==> config.mk <==
export PLATFORM = asap7
export DESIGN_NAME = mem_port_arb_flat
export DESIGN_NICKNAME = d
export VERILOG_FILES = /design/src/rtl/npc_mem_pkg.sv /design/src/rtl/mem_port_arb_if.sv /design/src/rtl/rr_arb2.sv /design/src/rtl/mem_port_arb.sv /design/src/flat_wrapper.sv
export SDC_FILE = /design/constraint.sdc
export NUM_CORES = 1
export LEC_CHECK = 0
export BUFFER_PORTS_ARGS = -buffer_cell BUFx2_ASAP7_75t_R
export CORE_ASPECT_RATIO = 1.75
export CORE_MARGIN = 1
export CORE_UTILIZATION = 30
export CORNER = BC
export CTS_BUF_LIST = BUFx4_ASAP7_75t_R BUFx8_ASAP7_75t_R BUFx16f_ASAP7_75t_R
export CTS_CLUSTER_SIZE = 14
export DETAILED_ROUTE_END_ITERATION = 12
export GPL_TIMING_DRIVEN = 0
export MAX_ROUTING_LAYER = M5
export SYNTH_ARGS = -nofsm -noshare
export SYNTH_HDL_FRONTEND = slang
export SYNTH_SLANG_ARGS = --single-unit
==> constraint.sdc <==
# times in ps, capacitances in fF
create_clock -name clk -period 210 [get_ports clk]
set_input_delay 63 -clock clk [delete_from_list [all_inputs] [get_ports clk]]
set_output_delay 63 -clock clk [all_outputs]
set_load 10 [all_outputs]
==> src/rtl/npc_mem_pkg.sv <==
// Shared types and constants for the NPC memory port: FSM states, owner IDs,
// write masks and the fetch start address.
package npc_mem_pkg;

  typedef enum logic [1:0] {
    IDLE = 2'd0,
    REQ  = 2'd1,
    WAIT = 2'd2,
    RESP = 2'd3
  } state_t;

  typedef enum logic {
    OWN_IFU = 1'b0,
    OWN_LSU = 1'b1
  } owner_t;

  localparam logic [7:0]  WMASK_NONE = 8'h00;
  localparam logic [7:0]  WMASK_B    = 8'h01;
  localparam logic [7:0]  WMASK_W    = 8'h0F;
  localparam logic [31:0] RESET_PC   = 32'h8000_0000;

endpackage

==> src/rtl/mem_port_arb_if.sv <==
// Bundle of the IFU, LSU and memory-side handshakes around the shared port.
// slave is the arbiter's view; master is the requesters-plus-memory view.
interface mem_port_arb_if #(
  parameter int ADDR_W = 32,
  parameter int DATA_W = 32
);

  logic              ifu_req_valid;
  logic              ifu_req_ready;
  logic [ADDR_W-1:0] ifu_addr;
  logic              ifu_resp_valid;
  logic [DATA_W-1:0] ifu_rdata;
  logic              ifu_resp_err;

  logic              lsu_req_valid;
  logic              lsu_req_ready;
  logic [ADDR_W-1:0] lsu_addr;
  logic              lsu_wen;
  logic [DATA_W-1:0] lsu_wdata;
  logic [7:0]        lsu_wmask;
  logic              lsu_resp_valid;
  logic [DATA_W-1:0] lsu_rdata;
  logic              lsu_resp_err;

  logic              mem_req_valid;
  logic              mem_req_ready;
  logic [ADDR_W-1:0] mem_addr;
  logic              mem_wen;
  logic [DATA_W-1:0] mem_wdata;
  logic [7:0]        mem_wmask;
  logic              mem_resp_valid;
  logic [DATA_W-1:0] mem_rdata;

  modport slave (
    input  ifu_req_valid, ifu_addr,
    output ifu_req_ready, ifu_resp_valid, ifu_rdata, ifu_resp_err,
    input  lsu_req_valid, lsu_addr, lsu_wen, lsu_wdata, lsu_wmask,
    output lsu_req_ready, lsu_resp_valid, lsu_rdata, lsu_resp_err,
    output mem_req_valid, mem_addr, mem_wen, mem_wdata, mem_wmask,
    input  mem_req_ready, mem_resp_valid, mem_rdata
  );

  modport master (
    output ifu_req_valid, ifu_addr,
    input  ifu_req_ready, ifu_resp_valid, ifu_rdata, ifu_resp_err,
    output lsu_req_valid, lsu_addr, lsu_wen, lsu_wdata, lsu_wmask,
    input  lsu_req_ready, lsu_resp_valid, lsu_rdata, lsu_resp_err,
    input  mem_req_valid, mem_addr, mem_wen, mem_wdata, mem_wmask,
    output mem_req_ready, mem_resp_valid, mem_rdata
  );

endinterface

==> src/rtl/rr_arb2.sv <==
// Combinational two-way round-robin grant: a lone requester always wins,
// a conflict goes to whichever side did not win last time.
module rr_arb2
  import npc_mem_pkg::*;
(
  input  logic   ifu_valid,
  input  logic   lsu_valid,
  input  owner_t last_grant,
  output logic   gnt_ifu,
  output logic   gnt_lsu
);

  always_comb begin
    gnt_ifu = 1'b0;
    gnt_lsu = 1'b0;
    if (ifu_valid && lsu_valid) begin
      gnt_ifu = (last_grant == OWN_LSU);
      gnt_lsu = (last_grant == OWN_IFU);
    end else begin
      gnt_ifu = ifu_valid;
      gnt_lsu = lsu_valid;
    end
  end

endmodule

==> src/rtl/mem_port_arb.sv <==
// Shares the single memory port between fetch and load/store: one transaction
// at a time, round-robin on conflicts, error response if memory never answers.
module mem_port_arb
  import npc_mem_pkg::*;
#(
  parameter int ADDR_W         = 32,
  parameter int DATA_W         = 32,
  parameter int TIMEOUT_CYCLES = 255
) (
  input  logic           clk,
  input  logic           reset,
  mem_port_arb_if.slave  bus
);

  state_t            state, state_next;
  owner_t            owner_q, last_grant;
  logic [ADDR_W-1:0] addr_q;
  logic              wen_q;
  logic [DATA_W-1:0] wdata_q;
  logic [7:0]        wmask_q;
  logic [DATA_W-1:0] rdata_q;
  logic              err_q;
  logic [7:0]        tmo_cnt;

  logic gnt_ifu, gnt_lsu;
  logic accept, capture, timeout, tmo_hit, busy, busy_next;

  rr_arb2 u_rr_arb2 (
    .ifu_valid  (bus.ifu_req_valid),
    .lsu_valid  (bus.lsu_req_valid),
    .last_grant (last_grant),
    .gnt_ifu    (gnt_ifu),
    .gnt_lsu    (gnt_lsu)
  );

  assign accept    = (state == IDLE) && (gnt_ifu || gnt_lsu);
  assign tmo_hit   = (tmo_cnt == 8'(TIMEOUT_CYCLES - 1));
  assign busy      = (state == REQ) || (state == WAIT);
  assign busy_next = (state_next == REQ) || (state_next == WAIT);

  // A response in the same cycle as completion wins over the timeout.
  always_comb begin
    state_next = state;
    capture    = 1'b0;
    timeout    = 1'b0;
    case (state)
      IDLE: if (accept) state_next = REQ;
      REQ: begin
        if (bus.mem_req_ready && bus.mem_resp_valid) begin
          capture    = 1'b1;
          state_next = RESP;
        end else if (tmo_hit) begin
          timeout    = 1'b1;
          state_next = RESP;
        end else if (bus.mem_req_ready) begin
          state_next = WAIT;
        end
      end
      WAIT: begin
        if (bus.mem_resp_valid) begin
          capture    = 1'b1;
          state_next = RESP;
        end else if (tmo_hit) begin
          timeout    = 1'b1;
          state_next = RESP;
        end
      end
      RESP:    state_next = IDLE;
      default: state_next = IDLE;
    endcase
  end

  always_ff @(posedge clk) begin
    if (reset) begin
      state      <= IDLE;
      owner_q    <= OWN_IFU;
      last_grant <= OWN_LSU;
      addr_q     <= '0;
      wen_q      <= 1'b0;
      wdata_q    <= '0;
      wmask_q    <= WMASK_NONE;
      rdata_q    <= '0;
      err_q      <= 1'b0;
      tmo_cnt    <= '0;
    end else begin
      state   <= state_next;
      tmo_cnt <= (busy && busy_next) ? tmo_cnt + 8'd1 : 8'd0;
      if (accept) begin
        owner_q    <= gnt_lsu ? OWN_LSU : OWN_IFU;
        last_grant <= gnt_lsu ? OWN_LSU : OWN_IFU;
        if (gnt_lsu) begin
          addr_q  <= bus.lsu_addr;
          wen_q   <= bus.lsu_wen;
          wdata_q <= bus.lsu_wdata;
          wmask_q <= bus.lsu_wen ? bus.lsu_wmask : WMASK_NONE;
        end else begin
          addr_q  <= bus.ifu_addr;
          wen_q   <= 1'b0;
          wdata_q <= '0;
          wmask_q <= WMASK_NONE;
        end
      end
      if (capture) begin
        rdata_q <= wen_q ? '0 : bus.mem_rdata;
        err_q   <= 1'b0;
      end else if (timeout) begin
        rdata_q <= '0;
        err_q   <= 1'b1;
      end
    end
  end

  // Outputs are gated by state so nothing stale leaks outside REQ/RESP.
  assign bus.ifu_req_ready  = (state == IDLE) && gnt_ifu;
  assign bus.lsu_req_ready  = (state == IDLE) && gnt_lsu;

  assign bus.mem_req_valid  = (state == REQ);
  assign bus.mem_addr       = (state == REQ) ? addr_q  : '0;
  assign bus.mem_wen        = (state == REQ) ? wen_q   : 1'b0;
  assign bus.mem_wdata      = (state == REQ) ? wdata_q : '0;
  assign bus.mem_wmask      = (state == REQ) ? wmask_q : WMASK_NONE;

  assign bus.ifu_resp_valid = (state == RESP) && (owner_q == OWN_IFU);
  assign bus.lsu_resp_valid = (state == RESP) && (owner_q == OWN_LSU);
  assign bus.ifu_rdata      = bus.ifu_resp_valid ? rdata_q : '0;
  assign bus.lsu_rdata      = bus.lsu_resp_valid ? rdata_q : '0;
  assign bus.ifu_resp_err   = bus.ifu_resp_valid && err_q;
  assign bus.lsu_resp_err   = bus.lsu_resp_valid && err_q;

endmodule
==> src/flat_wrapper.sv <==
// flat-port wrapper written by rule: the top's interface ports become plain ports
module mem_port_arb_flat import npc_mem_pkg::*;
#(
  parameter int ADDR_W         = 32,
  parameter int DATA_W         = 32,
  parameter int TIMEOUT_CYCLES = 255
)
  (clk, reset, bus_ifu_req_valid, bus_ifu_addr, bus_ifu_req_ready, bus_ifu_resp_valid, bus_ifu_rdata, bus_ifu_resp_err, bus_lsu_req_valid, bus_lsu_addr, bus_lsu_wen, bus_lsu_wdata, bus_lsu_wmask, bus_lsu_req_ready, bus_lsu_resp_valid, bus_lsu_rdata, bus_lsu_resp_err, bus_mem_req_valid, bus_mem_addr, bus_mem_wen, bus_mem_wdata, bus_mem_wmask, bus_mem_req_ready, bus_mem_resp_valid, bus_mem_rdata);
  mem_port_arb_if #(.ADDR_W(ADDR_W), .DATA_W(DATA_W)) bus_i ();
  input  logic clk;
  input  logic reset;
  input wire logic [$bits(bus_i.ifu_req_valid)-1:0] bus_ifu_req_valid;
  input wire logic [$bits(bus_i.ifu_addr)-1:0] bus_ifu_addr;
  output wire logic [$bits(bus_i.ifu_req_ready)-1:0] bus_ifu_req_ready;
  output wire logic [$bits(bus_i.ifu_resp_valid)-1:0] bus_ifu_resp_valid;
  output wire logic [$bits(bus_i.ifu_rdata)-1:0] bus_ifu_rdata;
  output wire logic [$bits(bus_i.ifu_resp_err)-1:0] bus_ifu_resp_err;
  input wire logic [$bits(bus_i.lsu_req_valid)-1:0] bus_lsu_req_valid;
  input wire logic [$bits(bus_i.lsu_addr)-1:0] bus_lsu_addr;
  input wire logic [$bits(bus_i.lsu_wen)-1:0] bus_lsu_wen;
  input wire logic [$bits(bus_i.lsu_wdata)-1:0] bus_lsu_wdata;
  input wire logic [$bits(bus_i.lsu_wmask)-1:0] bus_lsu_wmask;
  output wire logic [$bits(bus_i.lsu_req_ready)-1:0] bus_lsu_req_ready;
  output wire logic [$bits(bus_i.lsu_resp_valid)-1:0] bus_lsu_resp_valid;
  output wire logic [$bits(bus_i.lsu_rdata)-1:0] bus_lsu_rdata;
  output wire logic [$bits(bus_i.lsu_resp_err)-1:0] bus_lsu_resp_err;
  output wire logic [$bits(bus_i.mem_req_valid)-1:0] bus_mem_req_valid;
  output wire logic [$bits(bus_i.mem_addr)-1:0] bus_mem_addr;
  output wire logic [$bits(bus_i.mem_wen)-1:0] bus_mem_wen;
  output wire logic [$bits(bus_i.mem_wdata)-1:0] bus_mem_wdata;
  output wire logic [$bits(bus_i.mem_wmask)-1:0] bus_mem_wmask;
  input wire logic [$bits(bus_i.mem_req_ready)-1:0] bus_mem_req_ready;
  input wire logic [$bits(bus_i.mem_resp_valid)-1:0] bus_mem_resp_valid;
  input wire logic [$bits(bus_i.mem_rdata)-1:0] bus_mem_rdata;
  assign bus_i.ifu_req_valid = bus_ifu_req_valid;
  assign bus_i.ifu_addr = bus_ifu_addr;
  assign bus_ifu_req_ready = bus_i.ifu_req_ready;
  assign bus_ifu_resp_valid = bus_i.ifu_resp_valid;
  assign bus_ifu_rdata = bus_i.ifu_rdata;
  assign bus_ifu_resp_err = bus_i.ifu_resp_err;
  assign bus_i.lsu_req_valid = bus_lsu_req_valid;
  assign bus_i.lsu_addr = bus_lsu_addr;
  assign bus_i.lsu_wen = bus_lsu_wen;
  assign bus_i.lsu_wdata = bus_lsu_wdata;
  assign bus_i.lsu_wmask = bus_lsu_wmask;
  assign bus_lsu_req_ready = bus_i.lsu_req_ready;
  assign bus_lsu_resp_valid = bus_i.lsu_resp_valid;
  assign bus_lsu_rdata = bus_i.lsu_rdata;
  assign bus_lsu_resp_err = bus_i.lsu_resp_err;
  assign bus_mem_req_valid = bus_i.mem_req_valid;
  assign bus_mem_addr = bus_i.mem_addr;
  assign bus_mem_wen = bus_i.mem_wen;
  assign bus_mem_wdata = bus_i.mem_wdata;
  assign bus_mem_wmask = bus_i.mem_wmask;
  assign bus_i.mem_req_ready = bus_mem_req_ready;
  assign bus_i.mem_resp_valid = bus_mem_resp_valid;
  assign bus_i.mem_rdata = bus_mem_rdata;
  mem_port_arb #(.ADDR_W(ADDR_W), .DATA_W(DATA_W), .TIMEOUT_CYCLES(TIMEOUT_CYCLES)) u_core (.clk(clk), .reset(reset), .bus(bus_i));
endmodule
### Yosys cells after proc, flatten, opt, wreduce, memory -nomap -nowiden

Cells that the tools add are included.
Widths: inputs -> output; s select.

| storage, ports and cells | value |
|---|---|
| register bits after elaboration | 118 |
| input bits | 143 |
| output and inout port bits | 144 |
| word-level logic and storage cells | 68 |

| cells by class | value |
|---|---|
| add/sub/neg operators | 1 |
| equal/unequal tests | 6 |
| mux-type cells | 31 |
| bitwise gates (word level) | 3 |
| reductions and logical operators | 17 |

Operators by type and width:

| operator | number |
|---|---|
| $mux 32 | 9 |
| $mux 8 | 3 |
| $mux 2 | 6 |
| $logic_and 1x1->1 | 10 |
| $mux 1 | 10 |
| $add 8x1->8 const B | 1 |
| $eq 8x8->1 const B | 1 |
| $pmux 2 s4 | 1 |
| $eq 2x2->1 const B | 3 |
| $eq 2x1->1 const B | 2 |
| $pmux 1 s2 | 2 |
| $reduce_or 2->1 | 2 |
| $logic_or 1x1->1 | 3 |
| $not 1->1 | 3 |
| $logic_not 2->1 | 1 |
| $reduce_bool 2->1 | 1 |

### Longest topological paths before layout

Gate-level depths: netlist (run 1).

| logic depth | value |
|---|---|
| depth after elaboration | 11 |
| depth in mapped cells | 8 |

### Modules after synthesis

From an unflattened synthesis (run 1), not the netlist that was laid out.

| second synthesis, totals | value |
|---|---|
| cells, all modules | 703 |
| area, all modules | 86.576 sq um |

Modules (own cells, without submodules):

| module | instances | cells an instance | area an instance (sq um) | seq. area each (sq um) |
|---|---|---|---|---|
| mem_port_arb | 1 | 700 | 86.299 | 34.409 |
| rr_arb2 | 1 | 3 | 0.277 | 0.000 |

### Worst setup path after synthesis (run 1)

OpenSTA, ideal clock, no wires.

| timing | value |
|---|---|
| path kind | register to output |
| start | register u_core.state[1] |
| end | output port bus_lsu_rdata[10] |
| arrival time | 176.9 ps |
| setup slack | -29.9 ps |
| cell stages (with the launch flop) | 6 |
| buffers on the path | 3 |
| path through | DFFHQNx1 -> BUFx2 -> OR3x1 -> BUFx2 -> BUFx2 -> NOR2x1 |

| on the way | value |
|---|---|
| cells in the longest elaborated chain, start to end | 3 |

RTL lines:

| what | line | text |
|---|---|---|
| from (decl) | mem_port_arb.sv:15 | `state_t state, state_next;` |
| from (signal assigned) | mem_port_arb.sv:86 | `state <= state_next;` |
| $eq 2x2->1 | mem_port_arb.sv:124 | `assign bus.lsu_resp_valid = (state == RESP) && (owner_q == OWN_LSU);` |
| $logic_and 1x1->1 | mem_port_arb.sv:124 |  |
| $mux 32 | mem_port_arb.sv:126 | `assign bus.lsu_rdata = bus.lsu_resp_valid ? rdata_q : '0;` |
| to (decl) | flat_wrapper.sv:25 | `output wire logic [$bits(bus_i.lsu_rdata)-1:0] bus_lsu_rdata;` |

No other way between the ends.

### Worst setup path after layout (run 1)

| timing | value |
|---|---|
| start | register u_core.state[1] |
| end | output port bus_lsu_rdata[28] |

Same word-level chain as after synthesis.

==> out/summary.json, run 1 <==
{
  "outcome": "finished with violations",
  "violations": "setup timing",
  "yosys_warnings": 1,
  "rsz0062_at_grt": "true",
  "slew_violations": 0,
  "place.detailed.hpwl_mm": 2.046,
  "clkLatencyLatePin_ps": 60,
  "dr_total_vias": 7551,
  "required_ps": 147,
  "hp-class": "input port to flip-flop",
  "wirelength_m2_um": 922,
  "grt_start_max_net_pins": 17,
  "irDropWorstVdd_mv": 8.573,
  "filler_instances": 1395,
  "cp_max_fo": 8,
  "worst_r2r_path_depth": 6,
  "placement_row_count": 82,
  "dr.first_iter.drc_count": 139,
  "setup-violations-final": 156,
  "portBuffers": 286,
  "setup_slack_ps": -65.17,
  "slew-limit-headroom_pct": 83.92,
  "cts.clk_slew.worst_paths_ps": 9,
  "io-pin-count": 287,
  "hold_path_end": "u_core.rdata_q[2]",
  "ctsRootBufferMaster": "BUFx8",
  "gp_congestion": 0.6123,
  "finalCritPeriodShare_pct": 131.0,
  "cts_sinks": 118,
  "mean_area_per_synthesized_cell_um2": 0.1223,
  "first_global_vias": 7519,
  "drc": 0,
  "grt_usage_pct": 11.78,
  "max-cap-violations": 0,
  "endpoint_kind": "primary output",
  "finalWirelength_mm": 2.713,
  "core_region_area_um2": 283.3,
  "drive_above_1_share_pct": 61.83,
  "yosysSeqAreaShare_pct": 39.75,
  "synth.cell_area_um2": 86.56,
  "cts_hold_buf": 0,
  "max_freq_mhz": 3634,
  "fin_setup_tns_ps": -8090,
  "timing.critical_path.from_type": "flip-flop",
  "global_route.overflow_total": 0,
  "timing.clock.skew_ps": 6.318,
  "timing.rr.start": "u_core.tmo_cnt[3]",
  "drtPass1Iterations": 3,
  "r2r_setup_slack_ps": -1,
  "dieWidth_um": 14.84,
  "worstMarginPinSlew_ps": 51.46,
  "critPathArrivalTime_ps": 212,
  "ant_nets": 0,
  "viasPerCell": 6.124,
  "initial_utilization_pct": 30.55,
  "whs_ps": 17.87,
  "synth_cell_types": 24,
  "timing_hold_violations_final": 0,
  "path_class": "flip-flop to primary output",
  "clock_tree_from_tritoncts": "built",
  "synthesized_netlist_cell_count": 708,
  "ys_seq_elements": 118,
  "tritoncts.num_buffers": 17,
  "design.die.area_um2": 363.1,
  "wl_m4_um": 241,
  "hold_path.startpoint": "bus_mem_rdata[2]",
  "clock_tree.htree_level_count": 4,
  "m3_length_mm": 1.395,
  "power_leakage_uw": 0.1113,
  "buffers_from_clock_root_to_sink_at_most": 2,
  "syn_to_final_growth_pct": 65.66,
  "route.detailed.wl_per_inst_um": 2.200,
  "die_y_um": 24.47,
  "antenna-diode-count": 0,
  "first_pass_grt_wire_length_mm": 4.066,
  "synth_nets": 851,
  "hold-path-cell-count": 2,
  "power_density_nw_per_um2": 21140,
  "nets": 1201,
  "crit-reg2reg-capture": "u_core.rdata_q[16]",
  "timing.final.crit_period_ps": 275.2
}
[final cells by class]
cell class | instances | area [um2] | area share [%]
multi-input cells | 442 | 48.11 | 33.55
repair buffers | 334 | 38.14 | 26.60
flip-flops and latches | 118 | 34.45 | 24.03
plain buffers | 61 | 7.275 | 5.074
clock buffers | 26 | 6.517 | 4.545
well taps | 164 | 4.782 | 3.335
inverters | 83 | 3.776 | 2.633
clock inverters | 4 | 0.2479 | 0.1729
repair inverters | 1 | 0.08748 | 0.06101
[kinds of logic (layout without fill, tap and decap cells)]
| family | after synthesis | count (layout) | synth area share [%] |
|---|---|---|---|
| simple gates | 280 | 280 | 28.35 |
| buf+inv | 148 | 509 | 10.07 |
| compound gates | 158 | 158 | 21.09 |
| flops | 118 | 118 | 39.75 |
| xor+xnor | 4 | 4 | 0.7411 |
[metal layers]
metal | vias to the layer above | track usage (%) | share of wire (%)
M7 | - | - | 0
M6 | 0 | - | 0
M5 | 0 | 3.746 | 5.7
M4 | 140 | 4.064 | 8.9
M3 | 433 | 20.10 | 51
M2 | 3891 | 16.03 | 34
M1 | 3087 | - | -
[flip-flops by register name (all words and copies together), names as in the netlist]
register / cells
u_core.owner_q: 1
u_core.last_grant: 1
u_core.err_q: 1
u_core.addr_q: 32
u_core.wen_q: 1
u_core.rdata_q: 32
u_core.state: 2
u_core.wmask_q: 8
u_core.tmo_cnt: 8
u_core.wdata_q: 32
[worst max-delay path: stages (launching register included)]
cell and delay, ps:
DFFHQNx2 43, BUFx6f 16, OR3x1 21, BUFx6f 21, BUFx12f 18, NOR2x2 9
BUFx6f 17
[synth_stat cells (all sizes together)]
master,n,area share [%]
OAI21,4,0.54
OA211,34,4.6
NOR2,71,7.2
NAND2,37,3.7
AND2,82,8.3
OR3,7,0.71
XOR2,4,0.74
DFFHQN,118,40
AO21,37,3.7
AO32,41,5.5
BUF,65,5.9
OA21,6,0.71
AO22,32,5.4
AOI211,1,0.20
INV,83,4.2
AO221,1,0.17
OR4,1,0.12
AOI21,2,0.27
AND3,81,8.2
OR5,1,0.13
[report_power, final]
part / switching, uW / internal (uW) / total [uW]
Clock: 401 / 873 / 1270
Combinational: 377 / 377 / 754
Sequential: 57.0 / 946 / 1000
[worst max-delay path by stage]
stage / startpoint / end / cells after the start / slack, ps
6_report: u_core.state[1] / bus_lsu_rdata[28] / 6 / -65
5_1_grt: u_core.state[1] / bus_lsu_rdata[27] / 6 / -74
4_1_cts: u_core.state[1] / bus_lsu_rdata[6] / 6 / -69
3_5_place_dp: bus_ifu_req_valid / bus_lsu_req_ready / 6 / -58
3_3_place_gp: bus_ifu_req_valid / bus_lsu_req_ready / 6 / -58
2_1_floorplan: u_core.state[0] / bus_mem_addr[10] / 5 / -0.2
[through the flow]
stage / total power (uW) / instance area, um2 / utilization (%) / setup slack (ps) / instances
3_5_place_dp: 1618 / 116.5 / 41.11 / -58.44 / 1158
3_3_place_gp: 1616 / 116.5 / 41.11 / -57.91 / 1158
4_1_cts: 3038 / 141.9 / 50.07 / -68.61 / 1227
5_1_grt: 3111 / 143.4 / 50.61 / -73.72 / 1233
2_1_floorplan: 1474 / 90.85 / - / -0.1732 / 708
6_report: 3032 / 143.4 / 50.61 / -65.17 / 1233
[cell usage in the layout (no fill, tap or decap), types with 4 or more instances in the layout]
cell        n
NOR2x1      6
AND3x4      6
BUFx4       5
AO22x2     30
BUFx8       5
BUFx2     175
BUFx6f    172
NAND2x1    36
BUFx3      27
OA21x2      6
OA211x2    34
NOR2x2     65
AO32x1     41
OR3x1       6
BUFx12f    19
AND3x1     75
DFFHQNx1  115
XOR2x2      4
AND2x2     80
AO21x1     37
INVx1      80
BUFx16f    16
OAI21x1     4
[repair_timing]
item,CTS,global route
gates resized for setup,522,38
setup buffers,28,9
pin swaps,39,14
setup endpoints to repair,184,191
gates cloned,12,1
(Power assumes the default switching activity.)
==> inputs of run 2 (changes only) <==
--- a/config.mk
+++ b/config.mk
@@ -6,6 +6,7 @@
 export NUM_CORES = 1
 export LEC_CHECK = 0
 export BUFFER_PORTS_ARGS = -buffer_cell BUFx2_ASAP7_75t_R
+export CAP_MARGIN = 10
 export CORE_ASPECT_RATIO = 1.75
 export CORE_MARGIN = 1
 export CORE_UTILIZATION = 30
@@ -13,7 +14,7 @@
 export CTS_BUF_LIST = BUFx4_ASAP7_75t_R BUFx8_ASAP7_75t_R BUFx16f_ASAP7_75t_R
 export CTS_CLUSTER_SIZE = 14
 export DETAILED_ROUTE_END_ITERATION = 12
-export GPL_TIMING_DRIVEN = 0
+export GPL_TIMING_DRIVEN = 1
 export MAX_ROUTING_LAYER = M5
 export SYNTH_ARGS = -nofsm -noshare
 export SYNTH_HDL_FRONTEND = slang
==> constraint.sdc (replaced) <==
# times in ps, capacitances in fF
create_clock -name clk -period 280 [get_ports clk]
set_input_delay 84 -clock clk [delete_from_list [all_inputs] [get_ports clk]]
set_output_delay 84 -clock clk [all_outputs]
set_load 10 [all_outputs]
==> run 2 against run 1 <==
The flow still finishes with violations (setup timing). Die area did not move. Flip-flop and latch count unchanged. Total power down 27%. Non-clock buffer count down 53. Sequential share of layout area grew 1.5 points. Via count decreased by 1.2%. Design area is 6.0% lower. Clock skew decreased by 0.38 ps. Wire length is 2.2% lower. Largest cell class unchanged.
==> out/summary.json, run 2 (synthesis results as in run 1) <==
{
  "final_core_utilization_pct": 47.58,
  "dieWidth_um": 14.84,
  "required_ps": 196,
  "critPathMostFrequentCell": "BUFx6f",
  "critPathTopFamily": "buffers and inverters",
  "drtPass1Iterations": 4,
  "layout.cells.non_filler": 1180,
  "gp_congestion": 0.6012,
  "irDropWorstVdd_mv": 6.645,
  "hold_path.startpoint": "bus_mem_rdata[2]",
  "dpl.cell_count": 1112,
  "die_y_um": 24.47,
  "rsz0062_at_grt": "true",
  "hold-path-cell-count": 2,
  "endpoint_kind": "primary output",
  "design.die.area_um2": 363.1,
  "finalCritPeriodShare_pct": 104.7,
  "switchingPower_uw": 620.7,
  "critPathArrivalTime_ps": 209,
  "timing.rr.start": "u_core.state[0]",
  "max_freq_mhz": 3411,
  "comb_power_share_pct": 23.2,
  "outcome": "finished with violations",
  "cp_max_fo": 14,
  "path_class": "flip-flop to primary output",
  "antenna-diode-count": 0,
  "seqPwrFrac_pct": 33.6,
  "slew-limit-headroom_pct": 71.28,
  "route.detailed.wl_per_inst_um": 2.249,
  "timing.final.crit_period_ps": 293.1,
  "fin_setup_tns_ps": -1141,
  "core_region_area_um2": 283.3,
  "reg.largest.list": "u_core.addr_q (32), u_core.rdata_q (32), u_core.wdata_q (32)",
  "timing_hold_violations_final": 0,
  "power_density_nw_per_um2": 16470,
  "ctsRootBufferMaster": "BUFx8",
  "r2r_setup_slack_ps": 29,
  "cts_sinks": 118,
  "crit-reg2reg-capture": "u_core.rdata_q[14]",
  "worst_r2r_path_depth": 10,
  "critPathBufInv": 5,
  "place.detailed.hpwl_mm": 1.775,
  "setup_slack_ps": -13.13,
  "internal_power_uw": 1599,
  "drive_above_1_share_pct": 56.59,
  "dr.first_iter.drc_count": 97,
  "dr_total_vias": 7457,
  "grt_usage_pct": 11.14,
  "crit_chain": "BUFx6f, INVx5, NAND2x2, BUFx12f, BUFx6f, NOR2x2, BUFx6f",
  "first_global_vias": 7205,
  "clock_group_share_of_total_power_pct": 43.2,
  "buffers_from_clock_root_to_sink_at_most": 2,
  "max-cap-violations": 0,
  "most_frequent_cells_in_the_layout": "BUFx6f (148), BUFx2 (142), DFFHQNx1 (116)",
  "timing.clock.skew_ps": 5.937,
  "hp-class": "input port to flip-flop",
  "total_power_uw": 2220,
  "clkLatencyLatePin_ps": 60,
  "crit_path_start": "u_core.state[0]",
  "cts_hold_buf": 0,
  "worstMarginPinSlew_ps": 91.89,
  "finalWirelength_mm": 2.654,
  "clock_tree_from_tritoncts": "built",
  "critical_path.slowest_cell": "DFFHQNx2",
  "violations": "setup timing",
  "global_route.overflow_total": 0,
  "placement_row_count": 82,
  "power.share.switching_pct": 27.96,
  "grt_start_max_net_pins": 66,
  "setup-violations-final": 141,
  "ant_nets": 0,
  "tritoncts.num_buffers": 17,
  "clock_tree.htree_level_count": 4,
  "power_leakage_uw": 0.1009,
  "portBuffers": 286,
  "drc": 0,
  "slew_violations": 0,
  "whs_ps": 37.98,
  "final_common_cell": "BUFx6f",
  "io-pin-count": 287,
  "hold_path_end": "u_core.rdata_q[2]",
  "timing.critical_path.slowest_cell_delay_ps": 45,
  "timing.critical_path.from_type": "flip-flop",
  "cts.clk_slew.worst_paths_ps": 9,
  "nets": 1147,
  "viasPerCell": 6.319,
  "first_pass_grt_wire_length_mm": 3.878,
  "syn_to_final_growth_pct": 55.75,
  "initial_utilization_pct": 30.55
}
==> run 2: cell count changes in the layout (fill, tap and decap cells not counted), sizes merged <==
cell,change
BUF,-56
INV,+3
==> run 2: stage by stage <==
| stage | setup WS, ps | area, um2 |
|---|---|---|
| 2_1_floorplan | 19.09 | 86.56 |
| 3_3_place_gp | 20.34 | 109.1 |
| 3_5_place_dp | 20.62 | 109.1 |
| 4_1_cts | -13.88 | 125.2 |
| 5_1_grt | -20.87 | 134.8 |
| 6_report | -13.13 | 134.8 |
==> run 2: power by group through the flow <==
stage,clock [uW],combinational (uW),sequential (uW)
2_1_floorplan,0,325,753
3_3_place_gp,0,404,759
3_5_place_dp,0,406,758
4_1_cts,973,433,743
5_1_grt,998,536,748
6_report,958,516,746
==> run 2: how the worst max path moves through the flow <==
stage | end | depth (start not counted)
floorplan | bus_lsu_rdata[10] | 5
global placement | bus_lsu_req_ready | 5
detailed placement | bus_lsu_req_ready | 5
CTS | bus_mem_addr[30] | 5
global route | bus_mem_addr[26] | 7
finish | bus_mem_addr[28] | 7
==> run 2: routing by layer <==
metal	part of all wire, %	wire length, um	vias up	track usage, %
M7	0	0	-	-
M6	0	0	0	-
M5	7.0	186	0	4.676
M4	9.5	253	128	4.299
M3	49	1308	469	17.37
M2	34	906	3880	15.69
M1	-	-	2980	-
==> run 2: cell type report <==
type	instances	area, um2
clock buffers	23	6.211
clock inverters	8	0.5686
fillers	1390	148.5
inverters	83	3.718
multi-input cells	442	46.38
flip-flops and latches	118	34.44
well taps	164	4.782
repair buffers	342	38.72
==> run 2: timing repair <==
action	CTS	global route
gates resized for setup	349	172
endpoints found under the setup margin	143	144
pin swaps	1	9
setup buffers	5	18
cloned	6	8
